### src/rtl/queue_packet_deframer_if.sv
// Bundle of the byte-queue read port, header report and packed-word stream
// between the queue deframer (master) and its queue/core neighbours (slave).
interface queue_packet_deframer_if;
  logic        q_valid;
  logic [7:0]  q_data;
  logic        q_insert;
  logic        q_read;
  logic        hdr_valid;
  logic [1:0]  hdr_type;
  logic [5:0]  hdr_len;
  logic        m_valid;
  logic        m_ready;
  logic [31:0] m_data;
  logic [2:0]  m_bytes;
  logic        m_last;

  modport master (
    input  q_valid, q_data, q_insert, m_ready,
    output q_read, hdr_valid, hdr_type, hdr_len,
           m_valid, m_data, m_bytes, m_last
  );

  modport slave (
    output q_valid, q_data, q_insert, m_ready,
    input  q_read, hdr_valid, hdr_type, hdr_len,
           m_valid, m_data, m_bytes, m_last
  );
endinterface

### src/rtl/queue_packet_deframer.sv
// Pops length-prefixed packets from the SRAM byte queue and repacks each
// payload into little-endian 32-bit words on a valid/ready stream.
module queue_packet_deframer #(
  parameter int SETTLE = 2
) (
  input  logic                      clk,
  input  logic                      rst,
  queue_packet_deframer_if.master   bus
);

  typedef enum logic [1:0] {HDR, PAY, EMIT} state_t;

  localparam logic [1:0] SETTLE_LD = 2'(SETTLE);

  state_t      state;
  logic [1:0]  settle;
  logic [5:0]  k;
  logic        pop;

  function automatic logic [31:0] put_byte(input logic [31:0] word,
                                           input logic [1:0]  lane,
                                           input logic [7:0]  b);
    logic [31:0] w;
    w = word;
    w[{lane, 3'b000} +: 8] = b;
    return w;
  endfunction

  // A read is ignored by the queue during an insert, so the pop is deferred.
  assign pop = !rst && (settle == 2'd0) && bus.q_valid && !bus.q_insert &&
               !bus.m_valid && (state != EMIT);

  assign bus.q_read = pop;

  always_ff @(posedge clk) begin
    if (rst) begin
      state         <= HDR;
      k             <= 6'd0;
      settle        <= SETTLE_LD;
      bus.hdr_valid <= 1'b0;
      bus.hdr_type  <= 2'd0;
      bus.hdr_len   <= 6'd0;
      bus.m_valid   <= 1'b0;
      bus.m_data    <= 32'd0;
      bus.m_bytes   <= 3'd0;
      bus.m_last    <= 1'b0;
    end else begin
      bus.hdr_valid <= 1'b0;

      // Keeps counting through EMIT so a long stall absorbs the SRAM settle.
      if (pop)
        settle <= SETTLE_LD;
      else if (settle != 2'd0)
        settle <= settle - 2'd1;

      case (state)
        HDR: begin
          if (pop) begin
            bus.hdr_valid <= 1'b1;
            bus.hdr_type  <= bus.q_data[7:6];
            bus.hdr_len   <= bus.q_data[5:0];
            k             <= 6'd0;
            if (bus.q_data[5:0] == 6'd0) begin
              state       <= EMIT;
              bus.m_valid <= 1'b1;
              bus.m_data  <= 32'd0;
              bus.m_bytes <= 3'd0;
              bus.m_last  <= 1'b1;
            end else begin
              state <= PAY;
            end
          end
        end

        PAY: begin
          if (pop) begin
            bus.m_data <= put_byte(bus.m_data, k[1:0], bus.q_data);
            k          <= k + 6'd1;
            if ((k[1:0] == 2'd3) || (k + 6'd1 == bus.hdr_len)) begin
              state       <= EMIT;
              bus.m_valid <= 1'b1;
              bus.m_bytes <= {1'b0, k[1:0]} + 3'd1;
              bus.m_last  <= (k + 6'd1 == bus.hdr_len);
            end
          end
        end

        EMIT: begin
          if (bus.m_ready) begin
            bus.m_valid <= 1'b0;
            bus.m_data  <= 32'd0;
            bus.m_bytes <= 3'd0;
            bus.m_last  <= 1'b0;
            state       <= bus.m_last ? HDR : PAY;
          end
        end

        default: state <= HDR;
      endcase
    end
  end

endmodule
### src/flat_wrapper.sv
// flat-port wrapper written by rule: the top's interface ports become plain ports
module queue_packet_deframer_flat 
#(
  parameter int SETTLE = 2
)
  (clk, rst, bus_q_valid, bus_q_data, bus_q_insert, bus_m_ready, bus_q_read, bus_hdr_valid, bus_hdr_type, bus_hdr_len, bus_m_valid, bus_m_data, bus_m_bytes, bus_m_last);
  queue_packet_deframer_if bus_i ();
  input  logic clk;
  input  logic rst;
  input wire logic [$bits(bus_i.q_valid)-1:0] bus_q_valid;
  input wire logic [$bits(bus_i.q_data)-1:0] bus_q_data;
  input wire logic [$bits(bus_i.q_insert)-1:0] bus_q_insert;
  input wire logic [$bits(bus_i.m_ready)-1:0] bus_m_ready;
  output wire logic [$bits(bus_i.q_read)-1:0] bus_q_read;
  output wire logic [$bits(bus_i.hdr_valid)-1:0] bus_hdr_valid;
  output wire logic [$bits(bus_i.hdr_type)-1:0] bus_hdr_type;
  output wire logic [$bits(bus_i.hdr_len)-1:0] bus_hdr_len;
  output wire logic [$bits(bus_i.m_valid)-1:0] bus_m_valid;
  output wire logic [$bits(bus_i.m_data)-1:0] bus_m_data;
  output wire logic [$bits(bus_i.m_bytes)-1:0] bus_m_bytes;
  output wire logic [$bits(bus_i.m_last)-1:0] bus_m_last;
  assign bus_i.q_valid = bus_q_valid;
  assign bus_i.q_data = bus_q_data;
  assign bus_i.q_insert = bus_q_insert;
  assign bus_i.m_ready = bus_m_ready;
  assign bus_q_read = bus_i.q_read;
  assign bus_hdr_valid = bus_i.hdr_valid;
  assign bus_hdr_type = bus_i.hdr_type;
  assign bus_hdr_len = bus_i.hdr_len;
  assign bus_m_valid = bus_i.m_valid;
  assign bus_m_data = bus_i.m_data;
  assign bus_m_bytes = bus_i.m_bytes;
  assign bus_m_last = bus_i.m_last;
  queue_packet_deframer #(.SETTLE(SETTLE)) u_core (.clk(clk), .rst(rst), .bus(bus_i));
endmodule
### config.mk
export PLATFORM = ihp-sg13g2
export DESIGN_NAME = queue_packet_deframer_flat
export DESIGN_NICKNAME = d
export VERILOG_FILES = /design/src/rtl/queue_packet_deframer_if.sv /design/src/rtl/queue_packet_deframer.sv /design/src/flat_wrapper.sv
export SDC_FILE = /design/constraint.sdc
export NUM_CORES = 1
export LEC_CHECK = 0
export BUFFER_PORTS_ARGS = -buffer_cell sg13g2_buf_4
export CORE_MARGIN = 30
export CORE_UTILIZATION = 35
export CTS_BUF_LIST = sg13g2_buf_4
export DETAILED_ROUTE_END_ITERATION = 8
export PLACE_DENSITY_LB_ADDON = 0.12
export SYNTH_ARGS = -nofsm -noshare
export SYNTH_HDL_FRONTEND = slang
export SYNTH_SLANG_ARGS = --single-unit
### constraint.sdc
create_clock -name clk -period 2.85 [get_ports clk]
set_input_delay 0.57 -clock clk [delete_from_list [all_inputs] [get_ports clk]]
set_output_delay 0.57 -clock clk [all_outputs]
set_load 0.05 [all_outputs]
### ihp-sg13g2_excerpts/config.mk
# Excerpt of ihp-sg13g2/config.mk
# A value set with ?= is a default, which the design's own settings replace.
export DONT_USE_CELLS += \
sg13g2_lgcp_1 \
sg13g2_sighold \
sg13g2_slgcp_1 \
sg13g2_dfrbp_2
export IO_PLACER_V ?= Metal2
export IO_PLACER_H ?= Metal3
export CORE_MARGIN ?= 17.5
export PLACE_DENSITY ?= 0.65
export MIN_ROUTING_LAYER    ?= Metal2
export MAX_ROUTING_LAYER    ?= Metal5
### ihp-sg13g2_excerpts/tech.lef
# Excerpt of ihp-sg13g2/lef/sg13g2_tech.lef
LAYER Metal1
  TYPE ROUTING ;
  DIRECTION HORIZONTAL ;
  PITCH 0.42 ;
  WIDTH 0.16 ;
END Metal1
LAYER Metal2
  TYPE ROUTING ;
  DIRECTION VERTICAL ;
  PITCH 0.48 ;
  WIDTH 0.20 ;
END Metal2
LAYER Metal3
  TYPE ROUTING ;
  DIRECTION HORIZONTAL ;
  PITCH 0.42 ;
  WIDTH 0.20 ;
END Metal3
LAYER Metal4
  TYPE ROUTING ;
  DIRECTION VERTICAL ;
  PITCH 0.48 ;
  WIDTH 0.20 ;
END Metal4
LAYER Metal5
  TYPE ROUTING ;
  DIRECTION HORIZONTAL ;
  PITCH 0.42 ;
  WIDTH 0.20 ;
END Metal5
# Excerpt of ihp-sg13g2/lef/sg13g2_stdcell.lef
SITE CoreSite
  CLASS CORE ;
  SIZE 0.48 BY 3.78 ;
END CoreSite
### ihp-sg13g2_excerpts/setRC.tcl
# Excerpt of ihp-sg13g2/setRC.tcl
# Resistance in kohm and capacitance in pF, per um of wire. Final timing uses extracted values instead.
set_layer_rc -layer Metal2 -resistance 2.53519E-03 -capacitance 1.69121E-04
set_layer_rc -layer Metal3 -resistance 1.54329E-03 -capacitance 1.82832E-04
set_layer_rc -layer Metal4 -resistance 6.31424E-04 -capacitance 1.66454E-04
set_layer_rc -layer Metal5 -resistance 6.84051E-04 -capacitance 8.57431E-05
set_wire_rc -signal -resistance 2.07259E-03 -capacitance 1.73072E-04
set_wire_rc -clock -resistance 2.48603E-03 -capacitance 1.44812E-04
### ihp-sg13g2_excerpts/cells.lib
/* Parts of the Liberty data used for synthesis and timing (excerpt, values as in the source).
   Cells: for some kinds of gate, the type with the most instances after synthesis (run 1). Some
   cells of the worst setup path after synthesis (run 1) are included. Some of that path's arcs have
   their delay table, in full. Further tables are examples, with their first few index points only.
   Other cells, attributes and tables are omitted. */
/* ihp-sg13g2/lib/sg13g2_stdcell_typ_1p20V_25C.lib */
library (sg13g2_stdcell_typ_1p20V_25C) {
  delay_model : table_lookup;
  capacitive_load_unit (1,pf);
  leakage_power_unit : "1pW";
  time_unit : "1ns";
  voltage_unit : "1V";
  input_threshold_pct_fall : 50;
  input_threshold_pct_rise : 50;
  nom_temperature : 25;
  nom_voltage : 1.2;
  output_threshold_pct_fall : 50;
  output_threshold_pct_rise : 50;
  slew_lower_threshold_pct_fall : 20;
  slew_lower_threshold_pct_rise : 20;
  slew_upper_threshold_pct_fall : 80;
  slew_upper_threshold_pct_rise : 80;
  operating_conditions (sg13g2_stdcell_typ_1p20V_25C) {
    process : 1;
    temperature : 25;
    voltage : 1.2;
  }
  power_lut_template (POWER_7x7ds1) {
    variable_1 : input_transition_time;
    variable_2 : total_output_net_capacitance;
  }
  lu_table_template (TIMING_DELAY_7x7ds1) {
    variable_1 : input_net_transition;
    variable_2 : total_output_net_capacitance;
  }
  power_lut_template (passive_POWER_7x1ds1) {
    variable_1 : input_transition_time;
  }
  cell (sg13g2_a22oi_1) {
    area : 10.8486;
    cell_leakage_power : 138.865;
    pin (Y) {
      direction : "output";
      function : "!((A1*A2)+(B1*B2))";
      max_capacitance : 0.3;
      internal_power () {
        related_pin : "B2";
        rise_power (POWER_7x7ds1) {
          index_1 ("0.0186, 0.0966, 0.174");
          index_2 ("0.001, 0.0234, 0.039");
          values ( \
            "0.00281697, 0.00308297, 0.00307013", \
            "0.0025287, 0.00283682, 0.00290259", \
            "0.00258575, 0.00281569, 0.0028064" \
          );
        }
      }
    }
    pin (A1) {
      direction : "input";
      capacitance : 0.00310361;
    }
    pin (A2) {
      direction : "input";
      capacitance : 0.00309569;
    }
    pin (B1) {
      direction : "input";
      capacitance : 0.00303787;
    }
    pin (B2) {
      direction : "input";
      capacitance : 0.00301539;
    }
  }
  cell (sg13g2_and3_1) {
    area : 12.7008;
    pin (X) {
      direction : "output";
      function : "(A*B*C)";
      max_capacitance : 0.3;
      timing () {
        related_pin : "B";
        timing_sense : positive_unate;
        timing_type : combinational;
        cell_rise (TIMING_DELAY_7x7ds1) {
          index_1 ("0.0186, 0.0966, 0.174, 0.3294, 0.6408, 1.263, 2.5074");
          index_2 ("0.001, 0.0234, 0.039, 0.0648, 0.108, 0.18, 0.3");
          values ( \
            "0.0991048, 0.174572, 0.218677, 0.290269, 0.409874, 0.608918, 0.940411", \
            "0.129781, 0.205969, 0.250111, 0.321909, 0.441341, 0.640349, 0.971786", \
            "0.152556, 0.230409, 0.27465, 0.346648, 0.466386, 0.665333, 0.997062", \
            "0.186527, 0.267492, 0.311633, 0.383739, 0.503387, 0.701837, 1.03332", \
            "0.234867, 0.322889, 0.367178, 0.438386, 0.558913, 0.758174, 1.09012", \
            "0.300565, 0.402416, 0.448567, 0.520572, 0.640538, 0.838875, 1.17102", \
            "0.391261, 0.51569, 0.567002, 0.641074, 0.761564, 0.960369, 1.2917" \
          );
        }
      }
    }
    pin (A) {
      direction : "input";
      capacitance : 0.00253572;
    }
    pin (B) {
      direction : "input";
      capacitance : 0.00251441;
    }
    pin (C) {
      direction : "input";
      capacitance : 0.00252248;
    }
  }
  cell (sg13g2_dfrbpq_1) {
    area : 48.9888;
    cell_leakage_power : 510.516;
    pin (Q) {
      direction : "output";
      function : "IQ";
      max_capacitance : 0.3;
    }
    pin (CLK) {
      direction : "input";
      capacitance : 0.00276968;
      internal_power () {
        rise_power (passive_POWER_7x1ds1) {
          index_1 ("0.0186, 0.0966");
          values ( \
            "0.0110468, 0.0106605" \
          );
        }
      }
    }
    pin (D) {
      direction : "input";
      capacitance : 0.00141962;
    }
    pin (RESET_B) {
      direction : "input";
      capacitance : 0.00508666;
    }
    ff (IQ,IQN) {
      clear : "RESET_B'";
      clocked_on : "CLK";
      next_state : "D";
    }
  }
  cell (sg13g2_nand2_1) {
    area : 7.2576;
    cell_leakage_power : 81.2456;
    pin (Y) {
      direction : "output";
      function : "!(A*B)";
      max_capacitance : 0.3;
    }
    pin (A) {
      direction : "input";
      capacitance : 0.00288593;
    }
    pin (B) {
      direction : "input";
      capacitance : 0.00297812;
    }
  }
  cell (sg13g2_nor2_1) {
    area : 7.2576;
    cell_leakage_power : 82.9235;
    pin (Y) {
      direction : "output";
      function : "!(A+B)";
      max_capacitance : 0.3;
    }
    pin (A) {
      direction : "input";
      capacitance : 0.00304068;
    }
    pin (B) {
      direction : "input";
      capacitance : 0.00291906;
    }
  }
  cell (sg13g2_nor2_2) {
    area : 10.8864;
    pin (Y) {
      direction : "output";
      function : "!(A+B)";
      max_capacitance : 0.3;
      timing () {
        related_pin : "B";
        timing_sense : negative_unate;
        timing_type : combinational;
        cell_rise (TIMING_DELAY_7x7ds1) {
          index_1 ("0.0186, 0.0966, 0.174, 0.3294, 0.6408, 1.263, 2.5074");
          index_2 ("0.001, 0.0234, 0.039, 0.0648, 0.108, 0.18, 0.3");
          values ( \
            "0.0310609, 0.0993172, 0.144975, 0.219761, 0.344584, 0.552478, 0.899323", \
            "0.0515849, 0.133242, 0.179925, 0.255235, 0.380412, 0.588677, 0.935714", \
            "0.062146, 0.161613, 0.212425, 0.289809, 0.415365, 0.623506, 0.970105", \
            "0.0767924, 0.204997, 0.266687, 0.354271, 0.486423, 0.696637, 1.04305", \
            "0.0960221, 0.26652, 0.346924, 0.456857, 0.612191, 0.839146, 1.19266", \
            "0.121341, 0.34647, 0.454533, 0.599503, 0.797765, 1.07213, 1.46405", \
            "0.153764, 0.45101, 0.594452, 0.790402, 1.05603, 1.41106, 1.90204" \
          );
        }
      }
    }
    pin (A) {
      direction : "input";
      capacitance : 0.00580332;
    }
    pin (B) {
      direction : "input";
      capacitance : 0.00560432;
    }
  }
  cell (sg13g2_o21ai_1) {
    area : 9.072;
    cell_leakage_power : 126.64;
    pin (Y) {
      direction : "output";
      function : "!((A1+A2)*B1)";
      max_capacitance : 0.3;
    }
    pin (A1) {
      direction : "input";
      capacitance : 0.00337155;
    }
    pin (A2) {
      direction : "input";
      capacitance : 0.0033406;
    }
    pin (B1) {
      direction : "input";
      capacitance : 0.00320963;
    }
  }
}
* Use of the excerpt's cells after synthesis (run 1) *
cells by type
  cell type                      number  total area (um^2)
  dfrbpq_1                       56      2743.4
  nor2_1                         50      362.9
  a22oi_1                        36      390.5
  o21ai_1                        21      190.5
  nand2_1                        15      108.9
  nor2_2                         5       54.4
  and3_1                         1       12.7
  types not in the excerpt (23)  95      943.5
  all cells                      279     4806.8

* Cell delays on the worst setup path before layout (run 1) *
OpenSTA, ideal clock, no wires.

start of the path
  path kind = in2out
  input arrival = 0.5700 ns

arc by arc
  cell type  arc       edges         input transition (ns)  load capacitance (pF)  arc delay (ns)
  buf_4      A -> X    fall -> fall  0.0000                 0.0222                 0.0682
  nor2_2     B -> Y    fall -> rise  0.0313                 0.0108                 0.0653
  and3_1     B -> X    rise -> rise  0.0640                 0.0089                 0.1439
  nor2b_1    B_N -> Y  rise -> rise  0.0560                 0.0523                 0.3857

at the end point
  data arrival time = 1.2330 ns
  required time = 2.2800 ns
  slack = 1.0470 ns

==> impl_metrics.tcl, run 1 <==
set metrics [dict create \
    final_area_um2 6200 \
    numClockSinks 56 \
    hold_viol_final 0 \
    grt_usage_pct 4.85 \
    vdd_ir_drop_max_v 0.00176 \
    clockBufferDepth 2 \
    drive_above_1_share_pct 18.8 \
    p_clk_share_pct 20.3 \
    cp_max_fo 3 \
    placed_area_um2 6070 \
    cts_resized 0 \
    cts_htree_levels 3 \
    hold_class "flip-flop to flip-flop" \
    netSwitchingFraction_pct 15.3 \
    gr-total-overflow 0 \
    avgSynthCellArea_um2 17.2 \
    die_x_um 177 \
    synth_cell_types 30 \
    power_leakage_nw 463 \
    crit_chain "buf_4 > nor2b_1 > and3_1 > nor2b_1 > buf_4" \
    yosysWarningCount 1 \
    cts_setup_buffers 0 \
    finClkSkew_ns 0.00777 \
    drc 0 \
    arrival_ns 1.24 \
    grt_pass1_wl_um 16800 \
    drv_slew 0 \
    via_per_inst 5.70 \
    n_tap_cell 0 \
    maxSlewHeadroom_pct 82.9 \
    slowest_stage "and3_1" \
    ys_seq_area_share_pct 57.1 \
    dpl.hpwl_um 8830 \
    num_rows 30 \
    worst_pin_slew_ns 0.428 \
    die_area_um2 31400 \
    io_buffers 59 \
    setup_viol 0 \
    crit_path_start_kind "primary input" \
    firstDrtPassIters 4 \
    utilization_pct 46.9 \
    grt_start_max_net_pins 9 \
    fin_crit_sh_pct 63.7 \
    grt_antenna_before_repair 0 \
    max_cap_viol_count 0 \
    grt_setup_unrepaired "false" \
    fin_ws_ns 1.04 \
    sequentialPowerShare_pct 75.3 \
    vias 2308 \
    insertion_delay_ns 0.24 \
    wl_per_cell_um 27.7 \
    tritoncts "done" \
    p_per_area_nw_per_um2 228 \
    design.portCount 60 \
    ys_ff_latch 56 \
    dp.cells 396 \
    slowest_delay_ns 0.18 \
    fill_cells 816 \
    clock.fmax_mhz 551 \
    fin_nets 420 \
    grt_pass1_vias 2396 \
    wl_um 11200 \
    status "finished, final reports clean" \
    cts_buffers 9 \
    num_antenna_cells 0 \
    clockRootBuffer "buf_4" \
    synth.cell_area_um2 4810 \
    cp-end-kind "primary output" \
    synthCells 279 \
    drt_iter0_drc 125 \
    place_congestion 0.509 \
    antenna_left 0 \
    seqCellArea_um2 2740 \
    fin_tns_setup_ns 0 \
    crit_required_ns 2.28 \
    period_needed_ns 1.81 \
    multi_input_area_um2 1910 \
    synthFlopType "dfrbpq_1" \
    dp_slack_ns 0.853 \
    instances_no_fill 405 \
    fanout_violations 0 \
    die_h_um 177 \
    ctsHoldBuffers 0 \
    fp.coreArea_um2 13200 \
    clk_pin_slew_ns 0.05 \
    critPathKind "primary input to primary output" \
    p_int_w 0.00120 \
    p_switching_w 0.000216 \
    area.growth.synth_to_final_pct 29.0 \
    initial_core_util_pct 36.4 \
    power_frac_comb_pct 4.3 \
]
## sequential cells by signal, summed over array words and instances (netlist names)
register,count
u_core.bus.m_data,32
u_core.settle,2
u_core.bus.m_bytes,3
u_core.bus.hdr_len,6
u_core.state,2
u_core.bus.m_last,1
u_core.k,6
u_core.bus.hdr_type,2
u_core.bus.hdr_valid,1
u_core.bus.m_valid,1
## cells by family (layout without fill, tap and decap cells)
logic type	after synthesis	after routing	synth area share [%]
compound gates	84	84	17.7
xor+xnor	6	6	1.81
buf+inv	19	90	2.98
flops	56	56	57.1
mux	2	2	0.755
other cells	1	56	0.151
simple gates	111	111	19.5
## synthesized netlist by cell type, drive strengths merged (2+ instances only)
cell	n	area [um^2]
nor3	6	54.4
inv	5	27.2
mux2	2	36.3
a21o	4	50.8
nand2	17	131
xor2	2	29.0
nand4	4	43.5
nor2	55	417
a21oi	21	191
o21ai	21	191
and2	3	27.2
nand3	7	63.5
nand2b	6	54.4
nor2b	7	63.5
a221oi	2	29.0
a22oi	36	391
xnor2	4	58.1
dfrbpq	56	2740
buf	14	116
## through the flow
stage | hold WS, ns | power [W]
detailed placement | 0.292 | 0.00114
global placement | 0.290 | 0.00114
finish | 0.302 | 0.00142
CTS | 0.307 | 0.00142
global route | 0.324 | 0.00146
floorplan | 0.266 | 0.00111
## critical path: cells and delay by family
kind                   cells  cell delay (ns)
buffers and inverters      2             0.22
and+or+nand+nor            3             0.46
## power groups by stage
stage                     Clock (W)  Sequential [W]  Combinational [W]
after floorplan                   0         0.00109          0.0000290
after global placement            0         0.00108          0.0000609
after detailed placement          0         0.00108          0.0000611
after CTS                  0.000296         0.00107          0.0000612
after global routing       0.000322         0.00106          0.0000689
final                      0.000288         0.00107          0.0000615
## worst paths after layout
kind	startpoint	endpoint	depth (start not counted)	slack, ns
worst max-delay path	bus_q_valid	bus_q_read	5	1.04
worst min-delay path	u_core.settle[1]	u_core.settle[0]	1	0.30
worst max register to register	u_core.bus.m_valid	u_core.bus.m_data[12]	7	1.33
worst min register to register	u_core.settle[1]	u_core.settle[0]	1	0.30
## layer usage
| layer | track usage [%] | routed length, um | vias to the layer above |
|---|---|---|---|
| Metal5 | 0 | 0 | - |
| Metal4 | 0 | 115 | 0 |
| Metal3 | 7.76 | 5020 | 31 |
| Metal2 | 12.1 | 6080 | 1047 |
| Metal1 | - | - | 1230 |
## cells in the final DEF, fill, tap and decap left out, drive strengths merged, types with 2 or more instances in the layout
master | netlist | layout
a21o | 4 | 4
nand4 | 4 | 4
dfrbpq | 56 | 56
and2 | 3 | 3
nor3 | 6 | 6
nand2 | 17 | 17
nor2b | 7 | 7
nand3 | 7 | 7
buf | 14 | 85
a22oi | 36 | 36
a21oi | 21 | 21
mux2 | 2 | 2
inv | 5 | 5
xor2 | 2 | 2
xnor2 | 4 | 4
o21ai | 21 | 21
nand2b | 6 | 6
nor2 | 55 | 55
a221oi | 2 | 2
tiehi | 1 | 56
## layout make-up
type / instances / area share [%]
flip-flops and latches: 56 / 44.2
clock buffers: 9 / 2.11
inverters: 5 / 0.439
multi-input cells: 203 / 30.9
repair buffers: 76 / 15.8
tie cells: 56 / 6.55
Power figures use the tool's default switching activity.
==> run 2, diff against run 1 <==
--- a/config.mk
+++ b/config.mk
@@ -5,6 +5,7 @@
 export SDC_FILE = /design/constraint.sdc
 export NUM_CORES = 1
 export LEC_CHECK = 0
+export ABC_AREA = 1
 export BUFFER_PORTS_ARGS = -buffer_cell sg13g2_buf_4
 export CORE_MARGIN = 30
 export CORE_UTILIZATION = 35
==> constraint.sdc (replaced) <==
create_clock -name clk -period 1.45 [get_ports clk]
set_input_delay 0.29 -clock clk [delete_from_list [all_inputs] [get_ports clk]]
set_output_delay 0.29 -clock clk [all_outputs]
set_load 0.05 [all_outputs]
==> impl_metrics.tcl, run 2 <==
set metrics [dict create \
    final_common_cell "buf_4" \
    clockBufferDepth 2 \
    area.growth.synth_to_final_pct 32.9 \
    synth_area_leaders "dfrbpq_1 52%, nand2_1 10%, a21oi_2 7.2%, nand2_2 6.0%, a21oi_1 4.2%" \
    fin_crit_sh_pct 93.2 \
    ys_top_cells_by_count "74 x nand2_1, 56 x dfrbpq_1, 29 x nand2_2, 27 x inv_1, 26 x a21oi_2" \
    slowest_delay_ns 0.21 \
    dpl.hpwl_um 9800 \
    drv_slew 0 \
    insertion_delay_ns 0.24 \
    finClkSkew_ns 0.00798 \
    synth.top_cell.area_share_pct 52.5 \
    wl_metal4_um 84 \
    hold_end "u_core.bus.m_data[24]" \
    wl_metal2_um 6210 \
    firstDrtPassIters 4 \
    fin_nets 497 \
    place_congestion 0.509 \
    clockRootBuffer "buf_4" \
    die_x_um 182 \
    io_buffers 59 \
    wl_metal3_um 5550 \
    critPathKind "flip-flop to primary output" \
    max_flop_register "u_core.bus.m_data" \
    drt_iter0_drc 90 \
    utilization_pct 47.1 \
    cts_htree_levels 3 \
    clk_pin_slew_ns 0.05 \
    yosysWarningCount 1 \
    worst_pin_slew_ns 0.254 \
    design.portCount 60 \
    maxSlewHeadroom_pct 89.9 \
    synthFlopType "dfrbpq_1" \
    r2r-start "u_core.bus.m_valid" \
    hold_start "bus_q_data[0]" \
    fill_cells 913 \
    grt_usage_pct 4.89 \
    synth.cell_area_um2 5230 \
    seqCellArea_um2 2750 \
    hold_class "primary input to flip-flop" \
    fanout_violations 0 \
    wl_per_cell_um 24.2 \
    hold_viol_final 0 \
    synth.most_common_cell "nand2_1" \
    avgSynthCellArea_um2 16.0 \
    rr_worst_depth 10 \
    wl_um 11800 \
    instances_no_fill 489 \
    grt_start_max_net_pins 9 \
    drc 0 \
    power_leakage_nw 518 \
    dp.cells 471 \
    grt_pass1_vias 2674 \
    num_antenna_cells 0 \
    largest_reg_flops 32 \
    clock.fmax_mhz 740 \
    r2r_slack_ns 0.11 \
    vdd_ir_drop_max_v 0.00852 \
    status "finished, final reports clean" \
    slowest_stage "dfrbpq_2" \
    p_per_area_nw_per_um2 419 \
    ys_ff_latch 56 \
    arrival_ns 1.06 \
    cp_max_fo 3 \
    gr-total-overflow 0 \
    die_h_um 182 \
    multi_input_area_um2 2180 \
    n_tap_cell 0 \
    cts_buffers 9 \
    ys_seq_area_share_pct 52.5 \
    vias 2469 \
    layout.cells.most_common_list "72 x buf_4, 68 x nand2_1, 56 x tiehi, 52 x dfrbpq_1, 35 x nand2_2" \
    crit_required_ns 1.16 \
    grt_antenna_before_repair 0 \
    die_area_um2 33200 \
    worstHoldPathCells 3 \
    num_rows 32 \
    crit_path_start_kind "flip-flop" \
    crit_top_cell "buf_2" \
    grt_pass1_wl_um 18200 \
    initial_core_util_pct 35.5 \
    setup_viol 0 \
    yosysTopAreaCell "dfrbpq_1" \
    crit_chain "inv_4 > nand4_1 > nor4_2 > buf_2 > buf_2 > buf_8" \
    period_needed_ns 1.35 \
    tritoncts "done" \
    grt_setup_unrepaired "true" \
    regToRegEndpoint "u_core.bus.hdr_len[5]" \
    numClockSinks 56 \
    cp-end-kind "primary output" \
    fp.coreArea_um2 14700 \
    drive_above_1_share_pct 33.9 \
    synth_cell_types 26 \
    antenna_left 0 \
    via_per_inst 5.05 \
    max_cap_viol_count 0 \
    synthCells 326 \
    largestRegisters "u_core.bus.m_data: 32 flops, u_core.bus.hdr_len: 6 flops, u_core.k: 6 flops" \
]
-- run 2: cell count changes after synthesis, sizes merged, moves of 3 or more --
cell	before	now
nand2	17	103
nand3	7	11
xnor2	4	1
nor2	55	28
nor3	6	2
a21o	4	0
a21oi	21	50
a22oi	36	3
and2	3	0
buf	14	11
o21ai	21	17
inv	5	31
nor2b	7	2
-- run 2: area by class of cell --
cell class                      count  share of cell area (%)
Multi-Input combinational cell    227                    31.4
Sequential cell                    56                    39.6
Tie cell                           56                    5.85
Timing Repair Buffer              103                    17.8
Clock buffer                        9                    1.88
Inverter                           31                    2.92
Clock inverter                      7                   0.548
-- run 2: kinds of logic after synthesis --
| logic type | after synthesis | synth area share [%] |
|---|---|---|
| AND/OR/NAND/NOR | 155 | 25.1 |
| buffers and inverters | 42 | 6.80 |
| other | 1 | 0.139 |
| flip-flops | 56 | 52.5 |
| AO/OA/AOI/OAI | 70 | 15.0 |
| XOR/XNOR | 2 | 0.555 |
-- run 2: worst max-delay path: cells and delay by family, from the launching register on --
family	cells	cell delay, ns
buf+inv	4	0.34
flops	1	0.21
simple gates	2	0.28
-- run 2: worst max-delay path by stage --
stage | startpoint | endpoint | slack, ns
finish | u_core.bus.m_valid | bus_q_read | 0.1
global route | u_core.k[1] | u_core.bus.m_bytes[0] | -0.007
CTS | u_core.settle[1] | bus_q_read | 0.01
detailed placement | bus_q_valid | u_core.bus.m_data[10] | -0.08
global placement | bus_q_valid | u_core.bus.m_data[11] | -0.07
floorplan | bus_q_valid | u_core.bus.m_data[10] | -0.31
-- run 2: per-stage QoR --
| step | total power, W | setup TNS [ns] | setup WS (ns) | hold slack (ns) | area (um^2) |
|---|---|---|---|---|---|
| after floorplan | 0.00227 | -13.41 | -0.313 | 0.279 | 5650 |
| after global placement | 0.00234 | -0.406 | -0.0703 | 0.293 | 6690 |
| after detailed placement | 0.00234 | -0.539 | -0.0776 | 0.295 | 6690 |
| after CTS | 0.00293 | 0 | 0.0126 | 0.223 | 6870 |
| after global routing | 0.00301 | -0.0126 | -0.00653 | 0.216 | 6950 |
| final | 0.00291 | 0 | 0.0982 | 0.236 | 6950 |
-- run 2: where the power goes --
group,internal (W),switching [W]
clock,0.000245,0.000352
combinational,0.0000661,0.000126
sequential,0.00211,0.0000150
total,0.00242,0.000493
-- run 2: repair_timing --
| action | 4_1_cts | 5_1_grt |
|---|---|---|
| hold buffers | 0 | 0 |
| pin swaps | 1 | 5 |
| gates cloned | 0 | 0 |
| resized for setup | 3 | 17 |
| setup buffers | 0 | 2 |
| setup endpoints to repair | 7 | 20 |
-- run 2: routing by layer --
layer | part of all wire, % | track usage (%) | vias up
Metal4 | 0.71 | 0 | 0
Metal3 | 47 | 8.29 | 9
Metal2 | 52 | 11.6 | 1101
Metal5 | 0 | 0 | -
Metal1 | - | - | 1359
==> run 3, diff against run 2 <==
--- a/config.mk
+++ b/config.mk
@@ -7,11 +7,14 @@
 export LEC_CHECK = 0
 export ABC_AREA = 1
 export BUFFER_PORTS_ARGS = -buffer_cell sg13g2_buf_4
+export CORE_ASPECT_RATIO = 1.2
 export CORE_MARGIN = 30
 export CORE_UTILIZATION = 35
 export CTS_BUF_LIST = sg13g2_buf_4
+export CTS_CLUSTER_SIZE = 4
 export DETAILED_ROUTE_END_ITERATION = 8
 export PLACE_DENSITY_LB_ADDON = 0.12
+export REMOVE_ABC_BUFFERS = 1
 export SYNTH_ARGS = -nofsm -noshare
 export SYNTH_HDL_FRONTEND = slang
 export SYNTH_SLANG_ARGS = --single-unit
==> impl_metrics.tcl, run 3 (same netlist as run 2, synthesis figures left out) <==
set metrics [dict create \
    grt_usage_pct 5.02 \
    hold_class "primary input to flip-flop" \
    cp-end-kind "flip-flop" \
    grt_pass1_vias 2684 \
    crit_top_cell "buf_1" \
    die_h_um 194 \
    final_common_cell "buf_4" \
    final_area_um2 6970 \
    max_flop_register "u_core.bus.m_data" \
    dpl.hpwl_um 9840 \
    tritoncts "done" \
    finClkSkew_ns 0.00663 \
    power_leakage_nw 509 \
    cp_max_fo 7 \
    clockBufferDepth 2 \
    fin_nets 507 \
    crit_required_ns 1.57 \
    io_buffers 59 \
    fanout_violations 0 \
    grt_start_max_net_pins 9 \
    clock.fmax_mhz 744 \
    dp.cells 479 \
    setup_viol 0 \
    arrival_ns 1.46 \
    num_rows 35 \
    clk_pin_slew_ns 0.06 \
    firstDrtPassIters 4 \
    drv_slew 0 \
    cts_buffers 9 \
    vdd_ir_drop_max_v 0.00671 \
    via_per_inst 5.03 \
    wl_per_cell_um 24.2 \
    slowest_delay_ns 0.22 \
    n_tap_cell 0 \
    fin_crit_sh_pct 92.7 \
    crit_path_start_kind "flip-flop" \
    sequentialPowerShare_pct 73.6 \
    wl_metal3_um 5190 \
    instances_no_fill 492 \
    wl_um 11900 \
    initial_core_util_pct 35.6 \
    status "finished, final reports clean" \
    worst_pin_slew_ns 0.235 \
    crit_chain "inv_8 > nand4_1 > nor4_2 > buf_2 > nand2_2 > buf_1 > nor2_1 > buf_1 > nand2_1 > a21oi_2" \
    drt_iter0_drc 48 \
    fill_cells 921 \
    power_frac_comb_pct 6.7 \
    layout.cells.most_common_list "74 x buf_4, 69 x nand2_1, 56 x tiehi, 55 x dfrbpq_1, 39 x buf_1" \
    hold_viol_final 0 \
    p_switching_w 0.000475 \
    design.portCount 60 \
    place_congestion 0.512 \
    numClockSinks 56 \
    cts_htree_levels 3 \
    gr-total-overflow 0 \
    die_x_um 172 \
    wl_metal2_um 6530 \
    largestRegisters "u_core.bus.m_data: 32 flops, u_core.bus.hdr_len: 6 flops, u_core.k: 6 flops" \
    max_cap_viol_count 0 \
    insertion_delay_ns 0.24 \
    total_power_w 0.00288 \
    p_per_area_nw_per_um2 413 \
    p_int_w 0.00240 \
    wl_metal4_um 210 \
    clockRootBuffer "buf_4" \
    period_needed_ns 1.34 \
    die_area_um2 33300 \
    largest_reg_flops 32 \
    drc 0 \
    placed_area_um2 6760 \
    fp.coreArea_um2 14700 \
    vias 2476 \
    area.growth.synth_to_final_pct 33.2 \
    netSwitchingFraction_pct 16.5 \
    slowest_stage "dfrbpq_1" \
    grt_antenna_before_repair 0 \
    antenna_left 0 \
    maxSlewHeadroom_pct 90.6 \
    grt_pass1_wl_um 18100 \
    num_antenna_cells 0 \
    drive_above_1_share_pct 32.3 \
    p_clk_share_pct 19.7 \
    critPathKind "flip-flop to flip-flop" \
]
==> run 3: final cells by class <==
type | count | area, um^2 | area share (%)
clock buffer | 9 | 131 | 1.88
multi-input combinational | 227 | 2160 | 31.1
tie | 56 | 406 | 5.83
timing repair buffer | 113 | 1320 | 19.0
inverter | 31 | 198 | 2.84
sequential | 56 | 2750 | 39.4
==> run 3: through the flow <==
stage	worst slack (ns)	hold slack [ns]	util (%)	TNS (ns)
global placement	-0.0530	0.282	46.1	-0.794
finish	0.106	0.240	47.5	0
global route	-0.0201	0.211	47.5	-0.0201
CTS	0.0114	0.225	47.0	0
detailed placement	-0.0855	0.286	46.1	-1.06
floorplan	-0.466	0.276	-	-18.56
==> run 3: critical path, delay by kind of cell (launching register included) <==
family,cells,cell delay (ns)
buf+inv,4,0.38
simple gates,5,0.55
flops,1,0.22
compound gates,1,0.08
==> run 3: per-layer routing <==
layer	vias to the layer above	track usage, %	part of all wire (%)
Metal4	0	0	1.8
Metal3	34	8.05	44
Metal1	1377	-	-
Metal5	-	0	0
Metal2	1065	12.5	55
==> run 3: worst paths after layout <==
check                                           start               endpoint  slack, ns  cells past startpoint
worst max register to register       u_core.settle[1]  u_core.bus.m_data[21]       0.11                     10
worst max-delay path                 u_core.settle[1]  u_core.bus.m_data[21]       0.11                     10
worst min register to register  u_core.bus.m_bytes[1]  u_core.bus.m_bytes[1]       0.29                      2
worst min-delay path                    bus_q_data[5]  u_core.bus.m_data[29]       0.24                      3
==> run 3: power by group through the flow <==
stage / combinational (W) / clock, W / sequential [W]
global placement: 0.000189 / 0 / 0.00215
CTS: 0.000190 / 0.000593 / 0.00212
finish: 0.000193 / 0.000566 / 0.00212
global route: 0.000215 / 0.000640 / 0.00212
detailed placement: 0.000190 / 0 / 0.00215
floorplan: 0.0000783 / 0 / 0.00217
==> run 3: timing repair <==
action | CTS | global route
hold buffers | 0 | 0
setup buffers | 0 | 4
hold endpoints to repair | 0 | 0
gates resized for setup | 1 | 12
pin swaps | 0 | 2
endpoints found under the setup margin | 2 | 29
